`src/rtl/pipelined_decode_unit.sv`:
```
// pipelined_decode_unit: registered valid/ready decode stage with flush.
// Load-use interlock and STALL_COUNT exist only with PIPELINED_DECODE_HAZARD_EN.
module pipelined_decode_unit #(
    parameter int INSTR_WIDTH    = 32,
    parameter int REG_ADDR_WIDTH = 3,
    parameter int CNT_WIDTH      = 8
) (
    input  logic                      CLK,
    input  logic                      RESET,
    input  logic [INSTR_WIDTH-1:0]    INSTRUCTION,
    input  logic                      IN_VALID,
    output logic                      IN_READY,
    input  logic                      OUT_READY,
    input  logic                      FLUSH,
    output logic                      OUT_VALID,
    output logic                      WRITEENABLE,
    output logic                      ALUSRC,
    output logic                      SIGNEXT,
    output logic                      BEQ,
    output logic                      JUMP,
    output logic                      MEMREAD,
    output logic                      MEMWRITE,
    output logic                      MEMTOREG,
    output logic [2:0]                ALUOP,
    output logic [REG_ADDR_WIDTH-1:0] DEST_ADDR,
    output logic [REG_ADDR_WIDTH-1:0] SRC1_ADDR,
    output logic [REG_ADDR_WIDTH-1:0] SRC2_ADDR,
    output logic [7:0]                IMMEDIATE,
    output logic [7:0]                OFFSET,
    output logic [CNT_WIDTH-1:0]      STALL_COUNT
);

    typedef enum logic [1:0] {
        ST_EMPTY,
        ST_VALID,
        ST_BUBBLE
    } state_t;

    typedef struct packed {
        logic       we;
        logic       alusrc;
        logic       signext;
        logic       beq;
        logic       jump;
        logic       memrd;
        logic       memwr;
        logic [2:0] aluop;
    } ctrl_t;

    state_t                    state_q, state_d;
    ctrl_t                     ctrl_q, ctrl_d, dec_ctrl;
    logic [REG_ADDR_WIDTH-1:0] dest_q, dest_d;
    logic [REG_ADDR_WIDTH-1:0] src1_q, src1_d;
    logic [REG_ADDR_WIDTH-1:0] src2_q, src2_d;
    logic [7:0]                imm_q, imm_d;
    logic [7:0]                off_q, off_d;
    logic [CNT_WIDTH-1:0]      cnt_q, cnt_d;

    logic [7:0] op, dst_b, s1_b, s2_b;
    logic       hazard, stall, accept;
    logic       unused;

    assign op    = INSTRUCTION[INSTR_WIDTH-1  -: 8];
    assign dst_b = INSTRUCTION[INSTR_WIDTH-9  -: 8];
    assign s1_b  = INSTRUCTION[INSTR_WIDTH-17 -: 8];
    assign s2_b  = INSTRUCTION[INSTR_WIDTH-25 -: 8];
    assign unused = &{1'b0, s1_b[7:REG_ADDR_WIDTH]};

    always_comb begin
        dec_ctrl         = '0;
        dec_ctrl.we      = op[5];
        dec_ctrl.signext = op[4];
        dec_ctrl.alusrc  = op[3];
        dec_ctrl.aluop   = op[2:0];
        dec_ctrl.beq     = op[7] & op[6] & ~op[5];
        dec_ctrl.jump    = ~op[7] & op[6] & ~op[5];
        dec_ctrl.memrd   = op[5] & ~op[6];
        dec_ctrl.memwr   = ~(op[6] | op[5] | op[4]);
    end

    assign OUT_VALID = (state_q == ST_VALID);
    assign stall     = OUT_VALID & ~OUT_READY;

`ifdef PIPELINED_DECODE_HAZARD_EN
    // Incoming src2 only matters when it is a register, not an immediate.
    assign hazard = OUT_VALID & ctrl_q.memrd & ctrl_q.we & IN_VALID &
                    ((dest_q == s1_b[REG_ADDR_WIDTH-1:0]) |
                     ((dest_q == s2_b[REG_ADDR_WIDTH-1:0]) & ~op[3]));
`else
    assign hazard = 1'b0;
`endif

    assign IN_READY = ~FLUSH & ~hazard & (~OUT_VALID | OUT_READY);
    assign accept   = IN_VALID & IN_READY;

    always_comb begin
        state_d = state_q;
        ctrl_d  = ctrl_q;
        dest_d  = dest_q;
        src1_d  = src1_q;
        src2_d  = src2_q;
        imm_d   = imm_q;
        off_d   = off_q;
        cnt_d   = cnt_q;
        if (FLUSH) begin
            state_d = ST_EMPTY;
            ctrl_d  = '0;
        end else if (!stall) begin
            if (hazard) begin
                state_d = ST_BUBBLE;
                ctrl_d  = '0;
                if (cnt_q != '1) cnt_d = cnt_q + 1'b1;
            end else if (accept) begin
                state_d = ST_VALID;
                ctrl_d  = dec_ctrl;
                dest_d  = dst_b[REG_ADDR_WIDTH-1:0];
                src1_d  = s1_b[REG_ADDR_WIDTH-1:0];
                src2_d  = s2_b[REG_ADDR_WIDTH-1:0];
                imm_d   = s2_b;
                off_d   = dst_b;
            end else begin
                state_d = ST_EMPTY;
                ctrl_d  = '0;
            end
        end
    end

    always_ff @(posedge CLK or negedge RESET) begin
        if (!RESET) begin
            state_q <= ST_EMPTY;
            ctrl_q  <= '0;
            dest_q  <= '0;
            src1_q  <= '0;
            src2_q  <= '0;
            imm_q   <= '0;
            off_q   <= '0;
            cnt_q   <= '0;
        end else begin
            state_q <= state_d;
            ctrl_q  <= ctrl_d;
            dest_q  <= dest_d;
            src1_q  <= src1_d;
            src2_q  <= src2_d;
            imm_q   <= imm_d;
            off_q   <= off_d;
            cnt_q   <= cnt_d;
        end
    end

    assign WRITEENABLE = ctrl_q.we;
    assign ALUSRC      = ctrl_q.alusrc;
    assign SIGNEXT     = ctrl_q.signext;
    assign BEQ         = ctrl_q.beq;
    assign JUMP        = ctrl_q.jump;
    assign MEMREAD     = ctrl_q.memrd;
    assign MEMTOREG    = ctrl_q.memrd;
    assign MEMWRITE    = ctrl_q.memwr;
    assign ALUOP       = ctrl_q.aluop;
    assign DEST_ADDR   = dest_q;
    assign SRC1_ADDR   = src1_q;
    assign SRC2_ADDR   = src2_q;
    assign IMMEDIATE   = imm_q;
    assign OFFSET      = off_q;
    assign STALL_COUNT = cnt_q;

endmodule
```
`config.mk`:
```
export PLATFORM = asap7
export DESIGN_NAME = pipelined_decode_unit
export DESIGN_NICKNAME = d
export VERILOG_FILES = /design/src/rtl/pipelined_decode_unit.sv
export SDC_FILE = /design/constraint.sdc
export NUM_CORES = 1
export LEC_CHECK = 0
export BUFFER_PORTS_ARGS = -buffer_cell BUFx4_ASAP7_75t_R
export CORE_ASPECT_RATIO = 0.7
export CORE_UTILIZATION = 43
export CORNER = BC
export CTS_BUF_LIST = BUFx4_ASAP7_75t_R BUFx8_ASAP7_75t_R
export CTS_CLUSTER_SIZE = 14
export DETAILED_ROUTE_END_ITERATION = 16
export PLACE_DENSITY = 0.78
export SYNTH_ARGS = -nofsm -noshare
export SYNTH_HDL_FRONTEND = slang
export SYNTH_SLANG_ARGS = --single-unit
```
`constraint.sdc`:
```
# times in ps, capacitances in fF
create_clock -name CLK -period 150 [get_ports CLK]
set_clock_uncertainty 5 [all_clocks]
set_input_delay 22.5 -clock CLK [delete_from_list [all_inputs] [get_ports CLK]]
set_output_delay 22.5 -clock CLK [all_outputs]
set_load 2 [all_outputs]
```
=== Yosys cells after proc, flatten, opt, wreduce, memory -nomap -nowiden ===
Index checks and enable logic that the tools add are counted.

* Bitwise logic cells: 19
* Multiplexer cells: 6
* Reduce and logical (&&, ||, !) cells: 1
* Eq/ne operators: 2

{| class="wikitable"
|+ Operators with widths
! kind !! count
|-
| 2-to-1 mux 10 bit || 3
|-
| AND 1 bit || 8
|-
| inverter 1 bit || 8
|-
| 2-to-1 mux 2 bit || 2
|-
| OR 1 bit || 3
|-
| AND reduction 3 bit || 1
|-
| == test 2 x 1 -> 1 bit (second input constant) || 1
|-
| inequality test 2 bit (second input constant) || 1
|-
| 2-to-1 mux 1 bit || 1
|}

* Input port bits: 37
* Bits in registers: 37
* Output and inout port bits: 46

=== Longest topological paths before layout ===
Gate-level depths: netlist (run 1).

* Depth after elaboration: 8
* Depth in mapped cells: 5

=== Worst setup path before layout (run 1) ===
No wires, ideal clock.

* Path type: register -> register
* Start: register state_q[0]
* End: register ctrl_q (netlist bit BEQ)
* Path slack: 1.3 ps
* Cell stages (with the launch flop): 6
* Arrival: 128.8 ps
* Library setup time: 14.8 ps
* Clock period less this slack: 148.7 ps
* Path buffers: 2
* Path through: DFFASRHQNx1 OR2x2 BUFx6f BUFx12f AND3x2 AO32x2

* Longest elaborated chain between the ends: 8
* Elaborated cells on any way between the ends: 10
* Classes of those cells: eq/ne: 2; mux: 3; bitwise: 5

{| class="wikitable"
|+ RTL lines
! element !! line !! text
|-
| from (decl) || 50 || <nowiki>state_t state_q, state_d;</nowiki>
|-
| from (signal assigned) || 139 || <nowiki>state_q <= state_d;</nowiki>
|-
| == test 2 x 1 -> 1 bit * || 81 || <nowiki>assign OUT_VALID = (state_q == ST_VALID);</nowiki>
|-
| inverter 1 bit || 93 || <nowiki>assign IN_READY = ~FLUSH & ~hazard & (~OUT_VALID | OUT_READY);</nowiki>
|-
| OR 1 bit || 93 ||
|-
| AND 1 bit || 93 ||
|-
| AND 1 bit || 94 || <nowiki>assign accept = IN_VALID & IN_READY;</nowiki>
|-
| 2-to-1 mux 10 bit || 113 || <nowiki>end else if (accept) begin</nowiki>
|-
| 2-to-1 mux 10 bit || 108 || <nowiki>end else if (!stall) begin</nowiki>
|-
| 2-to-1 mux 10 bit || 105 || <nowiki>if (FLUSH) begin</nowiki>
|-
| to (signal assigned) || 140 || <nowiki>ctrl_q <= ctrl_d;</nowiki>
|-
| to (decl) || 51 || <nowiki>ctrl_t ctrl_q, ctrl_d, dec_ctrl;</nowiki>
|}

Mark *: on every way between the ends. The rest lies on a longest branch, timed or not. The select of a mux whose other input is x is not followed.
A chain may end at the register's enable or synchronous reset.

=== Worst setup path after layout (run 1) ===
* Start: register state_q[0]
* End: output IN_READY

* Longest elaborated chain between the ends: 4

{| class="wikitable"
|+ RTL lines
! element !! line !! text
|-
| == test 2 x 1 -> 1 bit || 81 ||
|-
| inverter 1 bit || 93 ||
|-
| OR 1 bit || 93 ||
|-
| AND 1 bit || 93 ||
|-
| to (decl) || 12 || <nowiki>output logic IN_READY,</nowiki>
|}

No other way between the ends.

==> metrics.txt, run 1 <==
# TYPE chip_impl_metric gauge
chip_impl_metric{name="floorplan.die.height",unit="um"} 7.86
chip_impl_metric{name="syn_avg_cell_area",unit="um^2"} 0.144
chip_impl_info{name="critical_path.endpoint_type",value="output pin"} 1
chip_impl_metric{name="syn-instance-count",unit=""} 147
chip_impl_metric{name="cts.clk_slew.worst_paths",unit="ps"} 14
chip_impl_metric{name="report.final.slew_viol_count",unit=""} 0
chip_impl_metric{name="share_clk_of_total_power",unit="%"} 27.8
chip_impl_metric{name="top_level_ports",unit=""} 83
chip_impl_info{name="cts_tree",value="done"} 1
chip_impl_metric{name="timing.hold.ws",unit="ps"} 4.08
chip_impl_metric{name="drt-wirelength-per-cell",unit="um"} 1.59
chip_impl_metric{name="die-width",unit="um"} 10.4
chip_impl_metric{name="antenna_left",unit=""} 0
chip_impl_metric{name="placed_cells",unit=""} 275
chip_impl_info{name="final_cell_mix",value="BUFx4, INVx1, DFFASRHQNx1, TIEHIx1, AND4x1"} 1
chip_impl_metric{name="synth-xor-area-share",unit="%"} 0
chip_impl_info{name="final_common_cell",value="BUFx4"} 1
chip_impl_metric{name="floorplan.initialDensity",unit="%"} 44.8
chip_impl_metric{name="area_delta_synth_final",unit="%"} 49.1
chip_impl_metric{name="totalNegativeSetupSlack",unit="ps"} -145
chip_impl_metric{name="dr_wl_m3",unit="um"} 198
chip_impl_info{name="failed_checks",value="negative setup slack"} 1
chip_impl_metric{name="synth-seq-area-share",unit="%"} 53.9
chip_impl_metric{name="p_per_area",unit="nW/um^2"} 23700
chip_impl_metric{name="internal-power",unit="uW"} 524
chip_impl_metric{name="portBuffers",unit=""} 69
chip_impl_metric{name="insertion_delay",unit="ps"} 39
chip_impl_metric{name="grt_first_pass_wirelength",unit="um"} 767
chip_impl_metric{name="yosysUniqueCellTypes",unit=""} 20
chip_impl_metric{name="core_area",unit="um^2"} 47.2
chip_impl_metric{name="die_area",unit="um^2"} 81.6
chip_impl_metric{name="post_synth_instance_area",unit="um^2"} 21.1
chip_impl_metric{name="std_cell_rows",unit=""} 21
chip_impl_info{name="timing.setup.critical_path_class",value="register to output pin"} 1
chip_impl_metric{name="vdd.ir_drop.worst",unit="V"} 0.00711
chip_impl_metric{name="antenna_cells_inserted",unit=""} 0
chip_impl_metric{name="yosys_register_bits",unit=""} 30
chip_impl_metric{name="finalWirelength",unit="um"} 471
chip_impl_metric{name="r2r_slack",unit="ps"} -8
chip_impl_metric{name="final-hold-violation-count",unit=""} 0
chip_impl_metric{name="pwr-share-seq",unit="%"} 36.9
chip_impl_metric{name="clock-sinks",unit=""} 30
chip_impl_metric{name="setup_ws",unit="ps"} -10.2
chip_impl_metric{name="switching_power",unit="uW"} 221
chip_impl_metric{name="timing.critical_path.fanout_max",unit=""} 2
chip_impl_metric{name="avgViaCountPerCell",unit=""} 5.71
chip_impl_metric{name="level_count_of_the_clock_h_tree",unit=""} 2
chip_impl_metric{name="dr_total_vias",unit=""} 1691
chip_impl_metric{name="vias_in_the_first_global_route",unit=""} 1718
chip_impl_metric{name="timing.critical_path.arrival",unit="ps"} 133
chip_impl_metric{name="initialDrtViolationCount",unit=""} 40
chip_impl_metric{name="area_fraction_in_and_or_nand_and_nor_cells_after_synthesis",unit="%"} 13.8
chip_impl_metric{name="critPathRequiredTime",unit="ps"} 123
chip_impl_metric{name="share_of_the_synthesized_area_in_compound_gates_ao_oa_aoi_oai",unit="%"} 14.4
chip_impl_metric{name="grt_overflow_total",unit=""} 0
chip_impl_metric{name="dp.final_hpwl",unit="um"} 358
chip_impl_metric{name="comb_power_share",unit="%"} 35.3
chip_impl_info{name="hold_class",value="primary input to register"} 1
chip_impl_metric{name="synth_adder_area_share",unit="%"} 0
chip_impl_metric{name="drt_pre_antenna_iters",unit=""} 2
chip_impl_info{name="synth_comb_area_leader",value="buffers and inverters"} 1
chip_impl_metric{name="setup_violations",unit=""} 24
chip_impl_metric{name="timing.fmax",unit="MHz"} 6240
chip_impl_metric{name="grt_max_degree",unit=""} 25
chip_impl_metric{name="layout_worst_path_cycle_share",unit="%"} 107
chip_impl_info{name="unrepaired_setup_endpoints_after_global_routing",value="true"} 1
chip_impl_metric{name="slew-limit-headroom",unit="%"} 81.8
chip_impl_info{name="cts.root.buffer_cell",value="BUFx4"} 1
chip_impl_metric{name="synth.yosys.warnings",unit=""} 1
chip_impl_metric{name="globalplace.congestion",unit=""} 0.515
chip_impl_metric{name="grt_usage",unit="%"} 7.60
chip_impl_metric{name="cts_buffer_depth",unit=""} 2
chip_impl_metric{name="timing_worst_slew_pin_value",unit="ps"} 58.4
chip_impl_metric{name="finalNonFillerCells",unit=""} 296
chip_impl_info{name="status",value="finished with violations"} 1
chip_impl_info{name="startpoint_type",value="register"} 1
chip_impl_metric{name="maxCapViolCount",unit=""} 0
chip_impl_metric{name="finalWorstPathRequiredPeriod",unit="ps"} 160
chip_impl_metric{name="finalCoreUtilization",unit="%"} 66.8
chip_impl_metric{name="num-nets-final",unit=""} 291
chip_impl_metric{name="remaining_drc_errors",unit=""} 0
chip_impl_metric{name="tritoncts.num_buffers",unit=""} 5
chip_impl_metric{name="switching_share",unit="%"} 29.7
chip_impl_metric{name="m4RoutedLength",unit="um"} 57
chip_impl_metric{name="drive_gt1_share",unit="%"} 46.1
chip_impl_metric{name="wirelength_m2",unit="um"} 180
chip_impl_metric{name="cellLeakagePower",unit="uW"} 0.0157
chip_impl_metric{name="postPlaceCellArea",unit="um^2"} 29.3
chip_impl_metric{name="final_area",unit="um^2"} 31.5
## area by class of cell
cell class,count,area (um^2)
clock buffer,7,0.714
timing repair buffer,89,8.92
inverter,34,1.49
multi-input combinational,56,6.09
sequential,30,11.4
tie,38,1.66
fill,264,15.7
tap,42,1.22
## what timing repair did
item,in CTS,in global routing
endpoints found under the hold margin,36,1
setup buffers,4,0
setup endpoints to repair,20,30
hold buffers,9,1
gates resized for setup,6,0
pin swaps,2,2
## registers in the layout, indices dropped and copies added, names as in the netlist
| register | count |
|---|---|
| WRITEENABLE | 1 |
| SIGNEXT | 1 |
| MEMREAD | 1 |
| ALUOP | 3 |
| MEMWRITE | 1 |
| OFFSET | 8 |
| ALUSRC | 1 |
| JUMP | 1 |
| SRC1_ADDR | 3 |
| SRC2_ADDR | 2 |
| BEQ | 1 |
| state_q | 1 |
| IMMEDIATE | 6 |
## power by group through the flow
stage                     combinational, uW  clock (uW)  sequential, uW
after global placement                  249           0             279
after detailed placement                251           0             280
final                                   263         207             275
after floorplan                         144           0             279
after global routing                    275         219             276
after CTS                               265         208             275
## synth_stat cells
master	n	area, um^2
AND2x2	1	0.0875
AND2x4	1	0.146
AND3x2	1	0.102
AND4x1	19	1.94
AO21x1	9	0.787
AO21x2	10	1.02
AO32x1	6	0.700
AO32x2	4	0.525
BUFx12f	1	0.262
BUFx2	20	1.46
BUFx3	1	0.0875
BUFx4f	1	0.117
BUFx6f	2	0.292
DFFASRHQNx1	30	11.4
INVx1	34	1.49
NAND3x2	1	0.292
NOR2x1	2	0.175
OR2x2	2	0.175
TIEHIx1	1	0.0437
TIELOx1	1	0.0437
## final timing paths
check / from / end / cells past startpoint
worst max-delay path: state_q[0] / IN_READY / 3
worst min-delay path: INSTRUCTION[2] / IMMEDIATE[2] / 3
worst max register to register: state_q[0] / OFFSET[5] / 5
worst min register to register: WRITEENABLE / WRITEENABLE / 2
max in group asynchronous: RESET / ALUOP[0] / 4
min in group asynchronous: RESET / SRC1_ADDR[0] / 3
## critical path, cell delays in order (launching register included)
cell         delay, ps
DFFASRHQNx1         46
OR2x6               22
AND2x4              14
BUFx6f              12
## layer usage
metal  up-vias  share of wire, %  global-route usage (%)
M1         642                 -                       -
M4          44                12                    4.46
M2         871                38                    16.3
M5           0               7.2                    3.34
M6           0                 0                       0
M7           -                 0                       0
M3         134                42                    13.7
## stage by stage
| step | setup WS, ps | power (uW) |
|---|---|---|
| after floorplan | 1.34 | 423 |
| after global placement | 0.172 | 528 |
| after detailed placement | -2.12 | 531 |
| after CTS | -10.9 | 748 |
| after global routing | -14.2 | 770 |
| final | -10.2 | 745 |
## cell families (layout without fill, tap and decap cells)
family / count (synthesis) / after routing
other: 2 / 38
AND/OR/NAND/NOR: 27 / 27
AO/OA/AOI/OAI: 29 / 29
buffers and inverters: 59 / 130
flip-flops: 30 / 30
(Power assumes the default switching activity.)
==> run 2, diff against run 1 <==
--- a/config.mk
+++ b/config.mk
@@ -6,13 +6,15 @@
 export NUM_CORES = 1
 export LEC_CHECK = 0
 export BUFFER_PORTS_ARGS = -buffer_cell BUFx4_ASAP7_75t_R
+export CELL_PAD_IN_SITES_DETAIL_PLACEMENT = 1
+export CELL_PAD_IN_SITES_GLOBAL_PLACEMENT = 1
 export CORE_ASPECT_RATIO = 0.7
-export CORE_UTILIZATION = 43
+export CORE_UTILIZATION = 33
 export CORNER = BC
 export CTS_BUF_LIST = BUFx4_ASAP7_75t_R BUFx8_ASAP7_75t_R
 export CTS_CLUSTER_SIZE = 14
 export DETAILED_ROUTE_END_ITERATION = 16
-export PLACE_DENSITY = 0.78
+export PLACE_DENSITY_LB_ADDON = 0.1
 export SYNTH_ARGS = -nofsm -noshare
 export SYNTH_HDL_FRONTEND = slang
 export SYNTH_SLANG_ARGS = --single-unit
==> metrics.txt, run 2 (synthesis results as in run 1) <==
# TYPE chip_impl_metric gauge
chip_impl_info{name="failed_checks",value="negative setup slack"} 1
chip_impl_metric{name="filler_cell_count",unit=""} 449
chip_impl_metric{name="timing_worst_slew_pin_value",unit="ps"} 47.7
chip_impl_metric{name="finalNonFillerCells",unit=""} 303
chip_impl_metric{name="multiInputGateArea",unit="um^2"} 6.09
chip_impl_metric{name="ff2ff_path_depth",unit=""} 5
chip_impl_metric{name="setup_ws",unit="ps"} -10.2
chip_impl_metric{name="dp.final_hpwl",unit="um"} 418
chip_impl_metric{name="level_count_of_the_clock_h_tree",unit=""} 2
chip_impl_metric{name="initialDrtViolationCount",unit=""} 19
chip_impl_info{name="unrepaired_setup_endpoints_after_global_routing",value="true"} 1
chip_impl_metric{name="die_area",unit="um^2"} 100
chip_impl_metric{name="floorplan.initialDensity",unit="%"} 34.3
chip_impl_metric{name="timing.fmax",unit="MHz"} 6240
chip_impl_metric{name="cts_buffer_depth",unit=""} 2
chip_impl_metric{name="top_level_ports",unit=""} 83
chip_impl_metric{name="antenna_cells_inserted",unit=""} 0
chip_impl_info{name="final_cell_mix",value="BUFx4, INVx1, DFFASRHQNx1, TIEHIx1, AND4x1"} 1
chip_impl_metric{name="timing.critical_path.fanout_max",unit=""} 8
chip_impl_info{name="cts_tree",value="done"} 1
chip_impl_metric{name="layout.area.seq",unit="um^2"} 11.4
chip_impl_info{name="startpoint_type",value="register"} 1
chip_impl_metric{name="cts.clk_slew.worst_paths",unit="ps"} 14
chip_impl_metric{name="finalWirelength",unit="um"} 547
chip_impl_info{name="critical_path.slowest_cell",value="DFFASRHQNx1"} 1
chip_impl_metric{name="final-hold-violation-count",unit=""} 0
chip_impl_metric{name="setup_violations",unit=""} 23
chip_impl_metric{name="switching_share",unit="%"} 29.8
chip_impl_metric{name="avgViaCountPerCell",unit=""} 5.72
chip_impl_metric{name="drive_gt1_share",unit="%"} 46.3
chip_impl_metric{name="insertion_delay",unit="ps"} 39
chip_impl_metric{name="core_area",unit="um^2"} 61.6
chip_impl_metric{name="grt_max_degree",unit=""} 28
chip_impl_metric{name="grt_first_pass_wirelength",unit="um"} 878
chip_impl_info{name="timing.setup.critical_path_class",value="register to register"} 1
chip_impl_metric{name="grt_overflow_total",unit=""} 0
chip_impl_metric{name="floorplan.die.height",unit="um"} 8.69
chip_impl_info{name="critical_path.endpoint_type",value="register"} 1
chip_impl_metric{name="holdPathStages",unit=""} 3
chip_impl_metric{name="placed_cells",unit=""} 280
chip_impl_metric{name="critPathRequiredTime",unit="ps"} 171
chip_impl_info{name="crit_chain",value="OR2x6 > BUFx3 > BUFx4f > AND4x1 > AO21x2"} 1
chip_impl_metric{name="finalWorstPathRequiredPeriod",unit="ps"} 160
chip_impl_metric{name="globalplace.congestion",unit=""} 0.534
chip_impl_metric{name="grt_usage",unit="%"} 6.90
chip_impl_metric{name="std_cell_rows",unit=""} 24
chip_impl_metric{name="p_per_area",unit="nW/um^2"} 24200
chip_impl_metric{name="timing.critical_path.arrival",unit="ps"} 182
chip_impl_metric{name="num-nets-final",unit=""} 291
chip_impl_metric{name="vdd.ir_drop.worst",unit="V"} 0.00571
chip_impl_metric{name="totalNegativeSetupSlack",unit="ps"} -161
chip_impl_metric{name="pwr-share-seq",unit="%"} 35.8
chip_impl_info{name="status",value="finished with violations"} 1
chip_impl_metric{name="portBuffers",unit=""} 69
chip_impl_metric{name="crit_path_max_incr_delay",unit="ps"} 45
chip_impl_metric{name="dr_total_vias",unit=""} 1733
chip_impl_metric{name="tritoncts.num_buffers",unit=""} 5
chip_impl_metric{name="antenna_left",unit=""} 0
chip_impl_metric{name="die-width",unit="um"} 11.6
chip_impl_metric{name="drt-wirelength-per-cell",unit="um"} 1.81
chip_impl_metric{name="cellLeakagePower",unit="uW"} 0.0157
chip_impl_info{name="cts.root.buffer_cell",value="BUFx4"} 1
chip_impl_metric{name="clock-sinks",unit=""} 30
chip_impl_metric{name="largest_register_ffs",unit=""} 8
chip_impl_metric{name="remaining_drc_errors",unit=""} 0
chip_impl_info{name="final_common_cell",value="BUFx4"} 1
chip_impl_metric{name="switching_power",unit="uW"} 229
chip_impl_metric{name="maxCapViolCount",unit=""} 0
chip_impl_metric{name="layout_worst_path_cycle_share",unit="%"} 107
chip_impl_metric{name="area_delta_synth_final",unit="%"} 50.1
chip_impl_metric{name="internal-power",unit="uW"} 539
chip_impl_metric{name="share_clk_of_total_power",unit="%"} 29.6
chip_impl_metric{name="vias_in_the_first_global_route",unit=""} 1855
chip_impl_metric{name="slew-limit-headroom",unit="%"} 85.1
chip_impl_metric{name="comb_power_share",unit="%"} 34.6
chip_impl_metric{name="drt_pre_antenna_iters",unit=""} 3
chip_impl_metric{name="report.final.slew_viol_count",unit=""} 0
chip_impl_info{name="hold_class",value="primary input to register"} 1
[run 2: timing repair]
item / 4_1_cts / 5_1_grt
pin swaps: 2 / 3
endpoints found under the setup margin: 26 / 30
hold buffers: 10 / 0
setup buffers: 5 / 0
hold endpoints to repair: 37 / 0
gates resized for setup: 5 / 0
gates cloned: 0 / 0
[run 2: power groups by stage]
stage / Sequential (uW) / Clock [uW] / Combinational (uW)
after CTS: 275 / 232 / 268
after detailed placement: 280 / 0 / 253
after global placement: 280 / 0 / 250
final: 275 / 227 / 266
after floorplan: 279 / 0 / 144
after global routing: 276 / 241 / 277
[run 2: metrics by stage]
| step | total power, uW | util [%] | hold slack, ps | setup WS (ps) | area, um^2 |
|---|---|---|---|---|---|
| global placement | 530 | 47.8 | 29.0 | -0.768 | 29.4 |
| CTS | 775 | 51.5 | 3.37 | -11.0 | 31.7 |
| floorplan | 423 | - | 0.597 | 1.34 | 22.7 |
| global route | 795 | 51.5 | 3.14 | -14.1 | 31.7 |
| finish | 768 | 51.5 | 4.32 | -10.2 | 31.7 |
| detailed placement | 533 | 47.8 | 28.2 | -3.42 | 29.4 |
[run 2: worst paths after layout]
kind | startpoint | to | slack, ps
max | state_q[0] | SRC2_ADDR[1] | -10
min | INSTRUCTION[30] | MEMREAD | 4
max reg2reg | state_q[0] | SRC2_ADDR[1] | -10
min reg2reg | WRITEENABLE | WRITEENABLE | 42
max in group asynchronous | RESET | ALUOP[1] | 93
min in group asynchronous | RESET | SRC1_ADDR[2] | 8
[run 2: final cells by class]
cell class                      count  share of cell area (%)
Timing Repair Buffer               89                    27.9
Sequential cell                    30                    35.9
Clock inverter                      1                   0.184
Multi-Input combinational cell     56                    19.2
Tie cell                           38                    5.24
Tap cell                           48                    4.42
Clock buffer                        7                    2.48
Inverter                           34                    4.69
[run 2: per-layer routing]
layer | track usage, % | part of all wire (%) | up-vias | wire, um
M1 | - | - | 643 | -
M2 | 13.1 | 34 | 915 | 186
M3 | 13.7 | 48 | 122 | 261
M4 | 3.52 | 10 | 53 | 55
M5 | 3.54 | 7.9 | 0 | 43
M6 | 0 | 0 | 0 | 0
M7 | 0 | 0 | - | 0
[run 2: worst max-delay path: cells and delay by family, from the launching register on]
| kind | cells | cell delay, ps |
|---|---|---|
| and+or+nand+nor | 2 | 43 |
| AOI/OAI and AO/OA | 1 | 13 |
| buffers and inverters | 2 | 39 |
| DFF | 1 | 45 |
==> run 3, diff against run 2 <==
--- a/config.mk
+++ b/config.mk
@@ -5,16 +5,18 @@
 export SDC_FILE = /design/constraint.sdc
 export NUM_CORES = 1
 export LEC_CHECK = 0
+export ABC_AREA = 1
 export BUFFER_PORTS_ARGS = -buffer_cell BUFx4_ASAP7_75t_R
 export CELL_PAD_IN_SITES_DETAIL_PLACEMENT = 1
 export CELL_PAD_IN_SITES_GLOBAL_PLACEMENT = 1
 export CORE_ASPECT_RATIO = 0.7
-export CORE_UTILIZATION = 33
+export CORE_UTILIZATION = 35
 export CORNER = BC
 export CTS_BUF_LIST = BUFx4_ASAP7_75t_R BUFx8_ASAP7_75t_R
 export CTS_CLUSTER_SIZE = 14
 export DETAILED_ROUTE_END_ITERATION = 16
 export PLACE_DENSITY_LB_ADDON = 0.1
+export SETUP_SLACK_MARGIN = 20.0
 export SYNTH_ARGS = -nofsm -noshare
 export SYNTH_HDL_FRONTEND = slang
 export SYNTH_SLANG_ARGS = --single-unit
==> metrics.txt, run 3 <==
# TYPE chip_impl_metric gauge
chip_impl_info{name="status",value="finished with violations"} 1
chip_impl_info{name="failed_checks",value="negative setup slack"} 1
chip_impl_metric{name="synth.yosys.warnings",unit=""} 1
chip_impl_metric{name="remaining_drc_errors",unit=""} 0
chip_impl_info{name="post_synth_most_frequent_cells",value="INVx1, DFFASRHQNx1, AOI21x1, NOR2x1, NOR3x1"} 1
chip_impl_info{name="synth.most_common_cell",value="INVx1"} 1
chip_impl_metric{name="top_level_ports",unit=""} 83
chip_impl_metric{name="vias_in_the_first_global_route",unit=""} 2146
chip_impl_metric{name="syn-instance-count",unit=""} 183
chip_impl_metric{name="finalWorstPathRequiredPeriod",unit="ps"} 153
chip_impl_info{name="synth_top_flop_cell",value="DFFASRHQNx1"} 1
chip_impl_info{name="hold_class",value="primary input to register"} 1
chip_impl_metric{name="die-width",unit="um"} 12.4
chip_impl_metric{name="level_count_of_the_clock_h_tree",unit=""} 2
chip_impl_metric{name="timing_worst_slew_pin_value",unit="ps"} 80.0
chip_impl_metric{name="synthArstFlopShare",unit="%"} 100
chip_impl_metric{name="critPathRequiredTime",unit="ps"} 172
chip_impl_metric{name="clock-sinks",unit=""} 30
chip_impl_metric{name="timing.critical_path.arrival",unit="ps"} 175
chip_impl_metric{name="antenna_left",unit=""} 0
chip_impl_metric{name="core_area",unit="um^2"} 72.4
chip_impl_info{name="synth_largest_area_cell",value="DFFASRHQNx1"} 1
chip_impl_metric{name="grt_first_pass_wirelength",unit="mm"} 1.03
chip_impl_info{name="final_common_cell",value="BUFx3"} 1
chip_impl_metric{name="grt_overflow_total",unit=""} 0
chip_impl_metric{name="cts_buffer_depth",unit=""} 2
chip_impl_info{name="unrepaired_setup_endpoints_after_global_routing",value="true"} 1
chip_impl_metric{name="finalWirelength",unit="um"} 649
chip_impl_metric{name="antenna_cells_inserted",unit=""} 0
chip_impl_metric{name="p_per_area",unit="nW/um^2"} 21600
chip_impl_metric{name="netlist.area_leader.share",unit="%"} 43.0
chip_impl_metric{name="cellLeakagePower",unit="uW"} 0.0246
chip_impl_metric{name="setup_violations",unit=""} 10
chip_impl_metric{name="grt_usage",unit="%"} 6.99
chip_impl_metric{name="final-hold-violation-count",unit=""} 0
chip_impl_metric{name="insertion_delay",unit="ps"} 40
chip_impl_metric{name="finalCoreUtilization",unit="%"} 61.8
chip_impl_info{name="ys_top_cells_by_area",value="DFFASRHQNx1, NOR3x1, AOI21x1"} 1
chip_impl_metric{name="report.final.slew_viol_count",unit=""} 0
chip_impl_metric{name="floorplan.initialDensity",unit="%"} 36.5
chip_impl_metric{name="drt-wirelength-per-cell",unit="um"} 1.58
chip_impl_metric{name="dr_total_vias",unit=""} 2157
chip_impl_metric{name="initialDrtViolationCount",unit=""} 29
chip_impl_metric{name="num-nets-final",unit=""} 395
chip_impl_metric{name="yosysUniqueCellTypes",unit=""} 19
chip_impl_info{name="startpoint_type",value="register"} 1
chip_impl_metric{name="slew-limit-headroom",unit="%"} 75.0
chip_impl_metric{name="grt_max_degree",unit=""} 21
chip_impl_metric{name="largest_register_ffs",unit=""} 8
chip_impl_info{name="cts_tree",value="done"} 1
chip_impl_metric{name="final_area",unit="um^2"} 44.7
chip_impl_metric{name="floorplan.die.height",unit="um"} 9.27
chip_impl_metric{name="yosys_register_bits",unit=""} 30
chip_impl_metric{name="drive_gt1_share",unit="%"} 53.5
chip_impl_metric{name="globalplace.congestion",unit=""} 0.518
chip_impl_metric{name="die_area",unit="um^2"} 115
chip_impl_metric{name="cts.clk_slew.worst_paths",unit="ps"} 15
chip_impl_info{name="critical_path.endpoint_type",value="register"} 1
chip_impl_metric{name="finalPower",unit="uW"} 964
chip_impl_metric{name="timing.critical_path.fanout_max",unit=""} 7
chip_impl_metric{name="post_synth_instance_area",unit="um^2"} 26.4
chip_impl_metric{name="vdd.ir_drop.worst",unit="V"} 0.00686
chip_impl_metric{name="avgViaCountPerCell",unit=""} 5.25
chip_impl_info{name="cts.root.buffer_cell",value="BUFx4"} 1
chip_impl_metric{name="filler_cell_count",unit=""} 552
chip_impl_metric{name="std_cell_rows",unit=""} 26
chip_impl_metric{name="layout_worst_path_cycle_share",unit="%"} 102
chip_impl_info{name="final_cell_mix",value="BUFx3, BUFx4, BUFx6f"} 1
chip_impl_metric{name="dp.final_hpwl",unit="um"} 428
chip_impl_metric{name="timing.hold.ws",unit="ps"} 5.25
chip_impl_metric{name="timing.fmax",unit="MHz"} 6530
chip_impl_metric{name="drt_pre_antenna_iters",unit=""} 3
chip_impl_metric{name="postPlaceCellArea",unit="um^2"} 35.1
chip_impl_metric{name="area_delta_synth_final",unit="%"} 69.3
chip_impl_metric{name="tritoncts.num_buffers",unit=""} 5
chip_impl_metric{name="synth-seq-area-share",unit="%"} 43.0
chip_impl_metric{name="setup_ws",unit="ps"} -3.15
chip_impl_metric{name="syn_avg_cell_area",unit="um^2"} 0.144
chip_impl_info{name="timing.setup.critical_path_class",value="register to register"} 1
chip_impl_metric{name="portBuffers",unit=""} 69
chip_impl_metric{name="maxCapViolCount",unit=""} 0
==> run 3: worst paths after layout <==
check | from | to | slack, ps | cells past startpoint
min reg2reg | OFFSET[6] | OFFSET[6] | 43 | 3
max in group asynchronous | RESET | IMMEDIATE[6] | 93 | 4
max reg2reg | state_q[0] | OFFSET[0] | -3 | 5
max | state_q[0] | OFFSET[0] | -3 | 5
min in group asynchronous | RESET | IMMEDIATE[5] | 6 | 3
min | INSTRUCTION[27] | ALUSRC | 5 | 4
==> run 3: critical path: stages (launching register included) <==
cell and delay (ps):
DFFASRHQNx1 49, BUFx3 19, OAI21x1 18, BUFx6f 20, NOR3x1 13, NOR2x1 10
==> run 3: metal layers <==
metal | routed length [um] | part of all wire [%] | GRT usage [%] | vias up
M7 | 0 | 0 | 0 | -
M6 | 0 | 0 | 0 | 0
M5 | 39 | 6.0 | 3.08 | 0
M4 | 73 | 11 | 3.91 | 43
M3 | 278 | 43 | 11.9 | 114
M2 | 258 | 40 | 15.9 | 1144
M1 | - | - | - | 856
==> run 3: area by class of cell <==
type	instances	area, um^2	share of cell area [%]
repair buffers	156	15.9	35.5
well taps	52	1.52	3.39
inverters	40	2.08	4.66
clock buffers	7	0.787	1.76
clock inverters	1	0.0583	0.130
flip-flops and latches	30	11.4	25.4
multi-input cells	87	11.4	25.4
tie cells	38	1.66	3.72
==> run 3: timing repair <==
| item | CTS | global route |
|---|---|---|
| resized for setup | 88 | 9 |
| hold endpoints to repair | 58 | 0 |
| hold buffers | 30 | 0 |
| cloned | 3 | 0 |
| setup endpoints to repair | 67 | 68 |
| pin swaps | 7 | 6 |
| setup buffers | 23 | 22 |
==> run 3: power breakdown <==
group / switching (uW) / total [uW] / internal, uW
Combinational: 199 / 438 / 239
Clock: 103 / 230 / 127
Sequential: 15.7 / 296 / 281
Total: 317 / 964 / 647
==> run 3: cells by family after synthesis <==
logic type	Yosys count	synth area share, %
other	2	0.331
AOI/OAI and AO/OA	32	14.1
DFF	30	43.0
and+or+nand+nor	54	26.4
buffers and inverters	65	16.2
==> run 3: through the flow <==
stage	std cells	worst slack [ps]	setup TNS, ps
4_1_cts	389	-4.49	-4.79
6_report	411	-3.15	-16.3
3_3_place_gp	325	4.71	0
3_5_place_dp	325	3.52	0
5_1_grt	411	-6.88	-86.4
2_1_floorplan	219	9.31	0
